$ cat config.mk
export PLATFORM = ihp-sg13g2
export DESIGN_NAME = mem_access_unit
export DESIGN_NICKNAME = d
export VERILOG_FILES = /design/src/rtl/mem_access_unit.sv
export SDC_FILE = /design/constraint.sdc
export NUM_CORES = 1
export LEC_CHECK = 0
export BUFFER_PORTS_ARGS = -buffer_cell sg13g2_buf_2
export CAP_MARGIN = 20
export CORE_MARGIN = 25
export CORE_UTILIZATION = 58
export CTS_BUF_LIST = sg13g2_buf_8
export DETAILED_ROUTE_END_ITERATION = 6
export GPL_TIMING_DRIVEN = 0
export PLACE_DENSITY = 0.84
export SYNTH_ARGS = -nofsm -noshare
export SYNTH_HDL_FRONTEND = slang
export SYNTH_SLANG_ARGS = --single-unit
$ cat constraint.sdc
create_clock -name clk -period 1.98 [get_ports clk]
set_input_delay 0.594 -clock clk [delete_from_list [all_inputs] [get_ports clk]]
set_output_delay 0.594 -clock clk [all_outputs]
set_load 0.005 [all_outputs]
$ cat src/rtl/mem_access_unit.sv
// Load/store front end for the 64-bit data RAM: turns byte-addressed requests into
// doubleword RAM accesses, with read-modify-write for partial stores and extended loads.
module mem_access_unit #(
    parameter int ADDR_W = 10,
    parameter int DATA_W = 64
) (
    input  logic              clk,
    input  logic              rst,
    input  logic              req_valid,
    output logic              req_ready,
    input  logic              req_write,
    input  logic [1:0]        req_size,
    input  logic              req_signed,
    input  logic [ADDR_W+2:0] req_addr,
    input  logic [DATA_W-1:0] req_wdata,
    output logic              resp_valid,
    output logic [DATA_W-1:0] resp_rdata,
    output logic              resp_error,
    output logic              ram_cs,
    output logic              ram_memRead,
    output logic              ram_memWrite,
    output logic [ADDR_W-1:0] ram_address,
    output logic [DATA_W-1:0] ram_writeData,
    input  logic [DATA_W-1:0] ram_readData
);

    typedef enum logic [2:0] {
        IDLE,
        READ,
        CAPTURE,
        WRITE,
        RESP
    } stateType;

    localparam logic [1:0] SIZE_BYTE  = 2'b00;
    localparam logic [1:0] SIZE_HALF  = 2'b01;
    localparam logic [1:0] SIZE_WORD  = 2'b10;
    localparam logic [1:0] SIZE_DWORD = 2'b11;

    stateType          state;
    stateType          nextState;
    logic [ADDR_W+2:0] addrQ;
    logic [1:0]        sizeQ;
    logic              signedQ;
    logic              writeQ;
    logic              errorQ;
    logic [DATA_W-1:0] wdataQ;
    logic [DATA_W-1:0] mdr;
    logic [DATA_W-1:0] rdataQ;

    logic              accept;
    logic              misaligned;
    logic [5:0]        laneShift;
    logic [DATA_W-1:0] laneMask;
    logic [DATA_W-1:0] shiftedRead;
    logic [DATA_W-1:0] loadResult;
    logic [DATA_W-1:0] mergedData;
    logic [DATA_W-1:0] storeData;

    assign req_ready = (state == IDLE);
    assign accept    = req_valid && req_ready;

    always_comb begin
        misaligned = 1'b0;
        case (req_size)
            SIZE_HALF:  misaligned = req_addr[0];
            SIZE_WORD:  misaligned = |req_addr[1:0];
            SIZE_DWORD: misaligned = |req_addr[2:0];
            default:    misaligned = 1'b0;
        endcase
    end

    // NOTE: state and registers use non-blocking assignments; combinational blocks use blocking.
    always_ff @(posedge clk) begin
        if (rst) begin
            state   <= IDLE;
            addrQ   <= '0;
            sizeQ   <= SIZE_BYTE;
            signedQ <= 1'b0;
            writeQ  <= 1'b0;
            errorQ  <= 1'b0;
            wdataQ  <= '0;
            mdr     <= '0;
            rdataQ  <= '0;
        end else begin
            state <= nextState;
            if (accept) begin
                addrQ   <= req_addr;
                sizeQ   <= req_size;
                signedQ <= req_signed;
                writeQ  <= req_write;
                errorQ  <= misaligned;
                wdataQ  <= req_wdata;
            end
            if (state == CAPTURE) begin
                mdr <= ram_readData;
                if (!writeQ) begin
                    rdataQ <= loadResult;
                end
            end
        end
    end

    // NOTE: nextState is defaulted first so no latch is inferred on unlisted paths.
    always_comb begin
        nextState = state;
        case (state)
            IDLE: begin
                if (accept) begin
                    if (misaligned) begin
                        nextState = RESP;
                    end else if (req_write && (req_size == SIZE_DWORD)) begin
                        nextState = WRITE;
                    end else begin
                        nextState = READ;
                    end
                end
            end
            READ:    nextState = CAPTURE;
            CAPTURE: nextState = writeQ ? WRITE : RESP;
            WRITE:   nextState = RESP;
            RESP:    nextState = IDLE;
            default: nextState = IDLE;
        endcase
    end

    // Strobes depend only on the state register, never on the request inputs.
    always_comb begin
        ram_cs       = 1'b0;
        ram_memRead  = 1'b0;
        ram_memWrite = 1'b0;
        case (state)
            READ, CAPTURE: begin
                ram_cs      = 1'b1;
                ram_memRead = 1'b1;
            end
            WRITE: begin
                ram_cs       = 1'b1;
                ram_memWrite = 1'b1;
            end
            default: begin
                ram_cs       = 1'b0;
                ram_memRead  = 1'b0;
                ram_memWrite = 1'b0;
            end
        endcase
    end

    assign laneShift = {addrQ[2:0], 3'b000};

    always_comb begin
        laneMask = '0;
        case (sizeQ)
            SIZE_BYTE: laneMask = 64'h0000_0000_0000_00FF;
            SIZE_HALF: laneMask = 64'h0000_0000_0000_FFFF;
            SIZE_WORD: laneMask = 64'h0000_0000_FFFF_FFFF;
            default:   laneMask = '1;
        endcase
    end

    // Little-endian lanes: alignment guarantees the shifted lanes stay inside the doubleword.
    assign shiftedRead = ram_readData >> laneShift;

    always_comb begin
        loadResult = shiftedRead;
        case (sizeQ)
            SIZE_BYTE: loadResult = signedQ ? {{56{shiftedRead[7]}}, shiftedRead[7:0]}
                                            : {56'b0, shiftedRead[7:0]};
            SIZE_HALF: loadResult = signedQ ? {{48{shiftedRead[15]}}, shiftedRead[15:0]}
                                            : {48'b0, shiftedRead[15:0]};
            SIZE_WORD: loadResult = signedQ ? {{32{shiftedRead[31]}}, shiftedRead[31:0]}
                                            : {32'b0, shiftedRead[31:0]};
            default:   loadResult = shiftedRead;
        endcase
    end

    assign mergedData = (mdr & ~(laneMask << laneShift)) | ((wdataQ & laneMask) << laneShift);
    assign storeData  = (sizeQ == SIZE_DWORD) ? wdataQ : mergedData;

    assign ram_address   = (state != IDLE) ? addrQ[ADDR_W+2:3] : '0;
    assign ram_writeData = (state == WRITE) ? storeData : '0;

    assign resp_valid = (state == RESP);
    assign resp_error = (state == RESP) && errorQ;
    assign resp_rdata = rdataQ;

endmodule

==> reports/metrics.cfg, run 1 <==
[timing]
fin_skew_ns=0.01193
fmax_mhz=416.3
timing.final.crit_share=1.213
slew_headroom=0.8343
worst_slack_ns=-0.4222
worst_pin_slew_ns=0.4155
layout_min_cycle_time_ns=2.402
rsz0062_at_grt=yes
setup_violations=64
finalHoldViolations=0
drv_slew=0
drv_fanout=0

[floorplanning]
rows=54
nWellTaps=0
start_util=0.5870
die_w_um=256.0
die-area_sq_um=65540
die_h_um=256.0
ios=292
coreArea_sq_um=41930

[setup_path]
setup.worst_path.end=ram_writeData[53]
r2r-start=addrQ[0]$_SDFFE_PP0P_
worst-path-max-fanout=3
crit_path_start_kind=register
cp_data_required_time_ns=1.39
startpoint=addrQ[2]$_SDFFE_PP0P_
rr_worst_depth=12
path_class=register to output pin
reg2reg_slack_ns=0.08
worstPathArrival_ns=1.81
reg2reg_to=resp_rdata[51]$_SDFFE_PP0P_
cp-end-kind=output pin

[detailed_routing]
drt-initial-drc-count=2332
wl_metal2_mm=37.10
wl_metal3_mm=39.36
via_per_inst=7.238
wirelength_mm=97.17
avgRoutedWirePerCell_um=39.76
final_antenna_net_count=0
drc_errors=0
wl_metal4_mm=18.64
drt_pass1_iterations=6
via_count=17690

[placed_design]
portBuffers=283
dpl.hpwl_mm=67.99
dp_cells=2279
gp_congestion=0.6197
pre_cts_slack_ns=-1.197

[synth]
synth_cell_types=35
synth_cells=1634
synth.avg_cell_area_sq_um=15.06
synth_seq_area_share=0.4239
synth.top_cells.by_area=dfrbpq_1 (42%), nand2_1 (11%), a21oi_1 (9.8%)
syn_area_sq_um=24620
synthFlopType=dfrbpq_1
synth_seq_cells=213
ys.warnings.count=1
yosys.area.top_type=dfrbpq_1
synth_top_area_frac=0.4239

[global_route]
grt_pass1_wl_mm=125.5
antenna_found_initial=0
use_metal3=0.2622
track_usage=0.1723
grt_max_degree=11
grt_use_metal4=0.06352
grt-ovfl-total=0
gr-max-usage-layer=Metal2
gr-usage-metal2=0.3797
grt_pass1_vias=15800

[outcome]
failed_checks=negative setup slack
status=complete, but fails checks

[pwr]
powerDensity_nw_per_um2=320.0
ir_drop_mv=6.846
p_leak_nw=801.9

[clock_tree]
cts_buffer_depth=3
cts_tree=built
h-tree-depth=2
postCtsHoldBufs=0
cts_buffers=32
clock-root-buffer=buf_8
clk_pin_slew_ns=0.04
clkLatencyLatePin_ns=0.29
clock_sinks=213

[cells_and_area]
post-route-util=0.8049
drive_gt1_frac=0.2631
nets=2590
instances_no_fill=2444
synthToLayoutAreaGrowth_pct=37.11
fillers=1561
diodes=0

[min_path]
hp-class=register to register

[run]
drv_cap=0

## cells in the final DEF, fill, tap and decap left out, types with 12 or more instances in the layout
master / instances
buf_2: 386
mux2_1: 82
buf_1: 265
a21oi_2: 61
nand2_1: 342
nor2b_1: 25
dfrbpq_1: 209
nor3_1: 13
buf_16: 28
nand2_2: 21
buf_4: 22
a221oi_1: 49
nor2b_2: 12
mux4_1: 23
or2_1: 12
nor2_1: 48
nor2_2: 12
nand3_1: 31
and2_1: 16
o21ai_1: 152
buf_8: 75
a22oi_1: 70
a21oi_1: 213
tiehi: 213
## sequential cells by signal, summed over array words and instances, names as in the netlist
register and cells:
writeQ 1, sizeQ 2, signedQ 1, resp_rdata 64
addrQ 13, mdr 64, errorQ 1, state 3
wdataQ 64
## critical path, cell delays in order (launching register included)
cell and delay [ns]:
dfrbpq_1 0.19, buf_8 0.09, buf_1 0.07, nand2b_1 0.07, buf_1 0.09, buf_1 0.09, buf_1 0.09, buf_1 0.07
buf_1 0.06, buf_1 0.07, buf_1 0.06, nand2_1 0.08, a22oi_1 0.15, a22oi_1 0.13, a21oi_2 0.11, buf_2 0.10
## through the flow
stage                     hold WS, ns  area [sq um]  total power [mW]  TNS, ns
final                          0.2993         33750             10.80   -16.51
after global routing           0.3145         33750             11.01   -20.15
after CTS                      0.2988         32970             10.42   -13.82
after detailed placement       0.2899         29810             7.898   -61.89
after global placement         0.2842         28720             7.752   -2.150
after floorplan                0.2755         26150             7.232        0
## cell families (layout without fill, tap and decap cells)
kind of cell,count (synthesis),count (layout),synth area share
AND/OR/NAND/NOR,574,574,0.1849
AO/OA/AOI/OAI,550,550,0.2213
flip-flops,213,213,0.4239
buffers and inverters,189,787,0.07195
multiplexers,107,107,0.09760
other,1,213,0.0002949
## routing by layer
metal / up-vias / share of wire
Metal3: 1987 / 0.41
Metal5: - / 0.021
Metal2: 7991 / 0.38
Metal1: 7368 / -
Metal4: 343 / 0.19
## synth_stat cells, types with 2 or more instances
cell,count
a21o_1,5
and2_1,18
nor2b_2,2
nor3_1,23
nand3_1,31
nor2b_1,35
mux4_1,23
nor2_2,6
a22oi_1,70
buf_8,7
buf_1,95
or2_1,13
buf_16,2
nor2_1,54
inv_1,7
dfrbpq_1,213
nand2_1,363
buf_2,62
a21oi_1,265
nand3b_1,10
nand2b_1,9
o21ai_1,152
a221oi_1,49
buf_4,15
mux2_1,83
or3_1,2
nand4_1,3
a21oi_2,9
and3_1,2
## power breakdown
part	total [mW]	internal (mW)	switching, mW
logic	2.20	0.972	1.22
registers	6.24	6.11	0.138
clock network	2.36	1.23	1.13
## final cells by class
type | count | area (sq um) | share of cell area
Clock inverter | 3 | 16.33 | 0.0004838
Timing Repair Buffer | 573 | 5846 | 0.1732
Clock buffer | 33 | 778.4 | 0.02306
Buffer | 170 | 2159 | 0.06397
Sequential cell | 213 | 10440 | 0.3094
Inverter | 8 | 61.69 | 0.001828
Multi-Input combinational cell | 1231 | 12900 | 0.3823
Tie cell | 213 | 1546 | 0.04580
## repair_timing
item | in CTS | in global routing
setup endpoints to repair | 96 | 104
pin swaps | 108 | 97
resized for setup | 279 | 102
setup buffers | 101 | 47
hold endpoints to repair | 0 | 0
## worst min path at each step
| stage | end | slack, ns | from | cells past startpoint |
|---|---|---|---|---|
| 6_report | addrQ[5]$_SDFFE_PP0P_ | 0.30 | addrQ[5]$_SDFFE_PP0P_ | 2 |
| 5_1_grt | addrQ[8]$_SDFFE_PP0P_ | 0.31 | addrQ[8]$_SDFFE_PP0P_ | 2 |
| 4_1_cts | addrQ[8]$_SDFFE_PP0P_ | 0.30 | addrQ[8]$_SDFFE_PP0P_ | 2 |
| 3_5_place_dp | addrQ[8]$_SDFFE_PP0P_ | 0.29 | addrQ[8]$_SDFFE_PP0P_ | 2 |
| 3_3_place_gp | addrQ[5]$_SDFFE_PP0P_ | 0.28 | addrQ[5]$_SDFFE_PP0P_ | 2 |
| 2_1_floorplan | addrQ[10]$_SDFFE_PP0P_ | 0.28 | addrQ[10]$_SDFFE_PP0P_ | 2 |
(Power assumes the default switching activity.)
==> inputs of run 2 (changes only) <==
--- a/config.mk
+++ b/config.mk
@@ -13,6 +13,7 @@
 export DETAILED_ROUTE_END_ITERATION = 6
 export GPL_TIMING_DRIVEN = 0
 export PLACE_DENSITY = 0.84
+export REMOVE_ABC_BUFFERS = 1
 export SYNTH_ARGS = -nofsm -noshare
 export SYNTH_HDL_FRONTEND = slang
 export SYNTH_SLANG_ARGS = --single-unit
==> constraint.sdc (replaced) <==
create_clock -name clk -period 1.98 [get_ports clk]
set_input_delay 0.396 -clock clk [delete_from_list [all_inputs] [get_ports clk]]
set_output_delay 0.396 -clock clk [all_outputs]
set_load 0.005 [all_outputs]
==> reports/metrics.cfg, run 2 (synthesized netlist as in run 1, its figures left out) <==
[floorplanning]
rows=54  ; unchanged
ios=292  ; unchanged
die-area_sq_um=65540  ; unchanged
coreArea_sq_um=41930  ; unchanged
nWellTaps=0  ; unchanged
die_h_um=256.0  ; unchanged
die_w_um=256.0  ; unchanged
start_util=0.5870  ; unchanged

[run]
drv_cap=0  ; unchanged

[timing]
worst_pin_slew_ns=0.3809  ; was 0.4155 ns
drv_slew=0  ; unchanged
finalHoldViolations=0  ; unchanged
worst_slack_ns=-0.3416  ; was -0.4222 ns
timing.final.crit_share=1.173  ; was 1.213
slew_headroom=0.8481  ; was 0.8343
rsz0062_at_grt=yes  ; unchanged
setup_violations=52  ; was 64
fin_tns_setup_ns=-5.163  ; was -16.51 ns
layout_min_cycle_time_ns=2.322  ; was 2.402 ns
fmax_mhz=430.7  ; was 416.3 MHz
fin_skew_ns=0.01483  ; was 0.01193 ns
drv_fanout=0  ; unchanged

[detailed_routing]
avgRoutedWirePerCell_um=36.41  ; was 39.76 um
via_count=16190  ; was 17,690
final_antenna_net_count=0  ; unchanged
drc_errors=0  ; unchanged
drt_pass1_iterations=5  ; was 6
drt-initial-drc-count=2200  ; was 2,332
wirelength_mm=85.68  ; was 97.17 mm
via_per_inst=6.880  ; was 7.238

[global_route]
antenna_found_initial=0  ; unchanged
grt_pass1_wl_mm=116.9  ; was 125.5 mm
grt-ovfl-total=0  ; unchanged
grt_max_degree=9  ; was 11
grt_pass1_vias=15030  ; was 15,800
track_usage=0.1581  ; was 0.1723

[setup_path]
worstPathArrival_ns=1.93  ; was 1.81 ns
cp_data_required_time_ns=1.58  ; was 1.39 ns
cp-end-kind=output pin  ; unchanged
worst-path-max-fanout=8  ; was 3
crit_path_start_kind=register  ; unchanged
path_class=register to output pin  ; unchanged

[clock_tree]
h-tree-depth=2  ; unchanged
clock-root-buffer=buf_8  ; unchanged
cts_buffers=32  ; unchanged
clkLatencyLatePin_ns=0.29  ; about the same
postCtsHoldBufs=0  ; unchanged
clk_pin_slew_ns=0.03  ; was 0.04 ns
clock_sinks=213  ; unchanged
cts_buffer_depth=3  ; unchanged
cts_tree=built  ; unchanged

[pwr]
powerDensity_nw_per_um2=327.0  ; was 320.0 nW/um^2
ir_drop_mv=8.971  ; was 6.846 mV
pwr-share-seq=0.583  ; was 0.578
switching_share=0.2234  ; was 0.2303
p_switching_mw=2.388  ; was 2.488 mW
clkPwrFrac=0.226  ; was 0.218
combinationalPowerShare=0.191  ; was 0.203
total_power_mw=10.69  ; was 10.80 mW
p_leak_nw=826.8  ; was 801.9 nW
p_int_mw=8.298  ; was 8.312 mW

[outcome]
status=complete, but fails checks  ; unchanged
failed_checks=negative setup slack  ; unchanged

[cells_and_area]
layout_commonest_cell=nand2_1  ; was buf_2
drive_gt1_frac=0.2469  ; was 0.2631
nets=2501  ; was 2,590
synthToLayoutAreaGrowth_pct=32.75  ; was 37.11%
final_cell_mix=nand2_1 (345), buf_2 (332), a21oi_1 (231)  ; was buf_2 (386), nand2_1 (342), buf_1 (265)
diodes=0  ; unchanged

[placed_design]
gp_congestion=0.5756  ; was 0.6197
portBuffers=291  ; was 283
dpl.hpwl_mm=63.15  ; was 67.99 mm

[min_path]
hp-class=input pin to register  ; was register to register

-- run 2: cell count changes in the layout (fill, tap and decap cells not counted), sizes merged --
| cell | change |
|---|---|
| buf | -88 |
| inv | -3 |
-- run 2: cell type report --
class,count,area (sq um)
fill,1718,9257
tie,213,1546
clock buffer,34,802.0
sequential,213,10440
multi-input combinational,1231,12830
timing repair buffer,654,6993
inverter,8,67.13
-- run 2: critical path: stages, from the launching register on --
cell and delay, ns:
dfrbpq_2 0.24, buf_8 0.11, buf_2 0.16, nand3b_1 0.16, o21ai_1 0.08, a221oi_1 0.16, buf_8 0.13, a221oi_1 0.34
a21oi_2 0.16, buf_2 0.11
-- run 2: repair_timing --
item                       in CTS  in global routing
setup buffers                  92                 52
resized for setup             236                141
setup endpoints to repair     123                 99
gates cloned                    0                  0
pin swaps                      70                 98
-- run 2: path summary, 6_finish.rpt --
path / start / to / slack, ns / cells after the start
max: addrQ[1]$_SDFFE_PP0P_ / ram_writeData[39] / -0.34 / 9
min: req_wdata[47] / wdataQ[47]$_SDFFE_PP0P_ / 0.28 / 3
max reg2reg: addrQ[1]$_SDFFE_PP0P_ / resp_rdata[30]$_SDFFE_PP0P_ / -0.16 / 23
min reg2reg: addrQ[3]$_SDFFE_PP0P_ / addrQ[3]$_SDFFE_PP0P_ / 0.30 / 2
-- run 2: power groups by stage --
stage | Sequential, mW | Clock [mW] | Combinational [mW]
after global placement | 6.36 | 0 | 1.34
after global routing | 6.24 | 2.54 | 2.15
final | 6.23 | 2.42 | 2.04
after floorplan | 6.30 | 0 | 0.845
after detailed placement | 6.28 | 0 | 1.50
after CTS | 6.22 | 2.37 | 1.76
-- run 2: layer usage --
layer,wire [um],global-route usage,vias to the layer above
Metal1,-,-,7176
Metal2,36540,0.3773,7441
Metal3,36710,0.2490,1469
Metal4,11560,0.02042,103
Metal5,865,0.0006870,-
-- run 2: stage by stage --
stage	instances	worst slack, ns	instance area, sq um	hold WS [ns]	utilization
2_1_floorplan	1665	-2.088	24430	0.2690	-
3_3_place_gp	1956	-3.862	27070	0.2835	0.6455
3_5_place_dp	2199	-1.388	28830	0.2879	0.6876
4_1_cts	2316	-0.1501	31550	0.2636	0.7524
5_1_grt	2353	-0.3532	32680	0.2514	0.7792
6_report	2353	-0.3416	32680	0.2791	0.7792
==> inputs of run 3 (changes only) <==
--- a/config.mk
+++ b/config.mk
@@ -11,7 +11,7 @@
 export CORE_UTILIZATION = 58
 export CTS_BUF_LIST = sg13g2_buf_8
 export DETAILED_ROUTE_END_ITERATION = 6
-export GPL_TIMING_DRIVEN = 0
+export GPL_TIMING_DRIVEN = 1
 export PLACE_DENSITY = 0.84
 export REMOVE_ABC_BUFFERS = 1
 export SYNTH_ARGS = -nofsm -noshare
==> reports/metrics.cfg, run 3 (synthesized netlist as in run 1, its figures left out) <==
[detailed_routing]
wl_metal4_mm=6.004  ; was 11.56 mm
wl_metal2_mm=33.07  ; was 36.54 mm
drt_pass1_iterations=5  ; unchanged
drt-initial-drc-count=1412  ; was 2,200
wirelength_mm=71.19  ; was 85.68 mm
final_antenna_net_count=0  ; unchanged
wl_metal3_mm=32.01  ; was 36.71 mm
drc_errors=0  ; unchanged
via_per_inst=6.430  ; was 6.880
avgRoutedWirePerCell_um=31.35  ; was 36.41 um
via_count=14600  ; was 16,190

[cells_and_area]
layout_commonest_cell=nand2_1  ; unchanged
diodes=0  ; unchanged
synthToLayoutAreaGrowth_pct=23.67  ; was 32.75%
post-route-util=0.7259  ; was 0.7792
drive_gt1_frac=0.1955  ; was 0.2469
final_cell_mix=nand2_1 (360), buf_2 (333), a21oi_1 (255)  ; was nand2_1 (345), buf_2 (332), a21oi_1 (231)
nets=2418  ; was 2,501
fin_area_sq_um=30440  ; was 32,680 sq um
instances_no_fill=2271  ; was 2,353

[timing]
worst_pin_slew_ns=0.3241  ; was 0.3809 ns
setup_violations=0  ; was 52
fmax_mhz=515.3  ; was 430.7 MHz
fin_skew_ns=0.01239  ; was 0.01483 ns
drv_slew=0  ; unchanged
slew_headroom=0.8707  ; was 0.8481
timing.final.crit_share=0.9802  ; was 1.173
rsz0062_at_grt=yes  ; unchanged
layout_min_cycle_time_ns=1.941  ; was 2.322 ns
drv_fanout=0  ; unchanged
finalHoldViolations=0  ; unchanged

[pwr]
p_leak_nw=889.2  ; was 826.8 nW
powerDensity_nw_per_um2=333.9  ; was 327.0 nW/um^2
ir_drop_mv=7.658  ; was 8.971 mV

[setup_path]
r2r-start=addrQ[0]$_SDFFE_PP0P_  ; was addrQ[1]$_SDFFE_PP0P_
rr_worst_depth=9  ; was 23
startpoint=sizeQ[0]$_SDFFE_PP0P_  ; was addrQ[1]$_SDFFE_PP0P_
cp_data_required_time_ns=1.58  ; about the same
crit_cells=7  ; was 9
worstPathArrival_ns=1.54  ; was 1.93 ns
crit_path_cell_trace=buf_4, and2_2, buf_2, buf_1, a22oi_1, a21oi_1, buf_2  ; was buf_8, buf_2, nand3b_1, o21ai_1, a221oi_1, buf_8, a221oi_1, a21oi_2, buf_2
worst-path-max-fanout=8  ; unchanged
crit_family=buffers and inverters  ; was compound AO/OA/AOI/OAI gates
crit_path_start_kind=register  ; unchanged
cpMostUsedCell=buf_2
worst-path-buf-inv=4  ; unchanged
crit_slowest_cell=dfrbpq_2  ; was a221oi_1
cp-end-kind=output pin  ; unchanged
path_class=register to output pin  ; unchanged
max_stage_delay_ns=0.22  ; was 0.34 ns

[clock_tree]
clk_pin_slew_ns=0.04  ; was 0.03 ns
clock_sinks=213  ; unchanged
clkLatencyLatePin_ns=0.28  ; was 0.29 ns
h-tree-depth=2  ; unchanged
cts_tree=built  ; unchanged
postCtsHoldBufs=0  ; unchanged
cts_buffers=32  ; unchanged
clock-root-buffer=buf_8  ; unchanged
cts_buffer_depth=3  ; unchanged

[placed_design]
dpl.hpwl_mm=58.56  ; was 63.15 mm
placed_cell_area_sq_um=28980  ; was 28,830 sq um
portBuffers=291  ; unchanged
gp_congestion=0.5716  ; was 0.5756
dp_cells=2206  ; was 2,199

[global_route]
antenna_found_initial=0  ; unchanged
grt-ovfl-total=0  ; unchanged
grt_pass1_vias=14040  ; was 15,030
grt_max_degree=9  ; unchanged
track_usage=0.1364  ; was 0.1581
grt_pass1_wl_mm=102.9  ; was 116.9 mm

[run]
drv_cap=0  ; unchanged

[floorplanning]
coreArea_sq_um=41930  ; unchanged
die_h_um=256.0  ; unchanged
nWellTaps=0  ; unchanged
ios=292  ; unchanged
die_w_um=256.0  ; unchanged
rows=54  ; unchanged
die-area_sq_um=65540  ; unchanged
start_util=0.5870  ; unchanged

[outcome]
status=complete, no violations  ; was complete, but fails checks

[min_path]
hp-class=input pin to register  ; unchanged
hold_depth=3  ; unchanged
worstHoldStart=req_wdata[7]  ; was req_wdata[47]

-- run 3: path summary, 6_finish.rpt --
check                                endpoint  slack [ns]
setup / recovery            ram_writeData[24]        0.04
hold / removal         wdataQ[7]$_SDFFE_PP0P_        0.28
setup reg to reg  resp_rdata[51]$_SDFFE_PP0P_        0.22
hold reg to reg         addrQ[6]$_SDFFE_PP0P_        0.30
-- run 3: per-stage QoR --
| stage | power [mW] | TNS [ns] | hold slack [ns] | worst slack (ns) |
|---|---|---|---|---|
| floorplan | 7.149 | -184.52 | 0.2690 | -2.088 |
| finish | 10.17 | 0 | 0.2811 | 0.03922 |
| global route | 10.45 | -0.2812 | 0.2567 | -0.06855 |
| global placement | 7.689 | 0 | 0.2822 | 0.1781 |
| CTS | 10.04 | 0 | 0.2691 | 0.01009 |
| detailed placement | 7.739 | 0 | 0.2880 | 0.1092 |
-- run 3: area by class of cell --
cell class	count	area, sq um
repair buffers	571	5095
inverters	8	50.80
tie cells	213	1546
fillers	1977	11490
clock inverters	2	12.70
multi-input cells	1231	12520
clock buffers	33	778.4
flip-flops and latches	213	10440
-- run 3: what timing repair did --
| item | CTS | global route |
|---|---|---|
| gates resized for setup | 27 | 68 |
| setup buffers | 13 | 19 |
| pin swaps | 11 | 32 |
| endpoints found under the setup margin | 51 | 65 |
-- run 3: layer usage --
metal / track usage / vias up / share of wire
Metal1: - / 7014 / -
Metal2: 0.3320 / 6700 / 0.46
Metal3: 0.2196 / 862 / 0.45
Metal4: 0.005901 / 26 / 0.084
Metal5: 0 / - / 0.0014
-- run 3: report_power, final --
part,internal (mW),switching (mW)
clock,1.23,1.10
sequential,6.11,0.124
combinational,0.679,0.919
total,8.02,2.15
-- run 3: worst register-to-register path: cells and delay by family, from the launching register on --
| family | cells | stage delay [ns] |
|---|---|---|
| AO/OA/AOI/OAI | 2 | 0.24 |
| buffers and inverters | 5 | 0.82 |
| flip-flops | 1 | 0.21 |
| AND/OR/NAND/NOR | 2 | 0.36 |
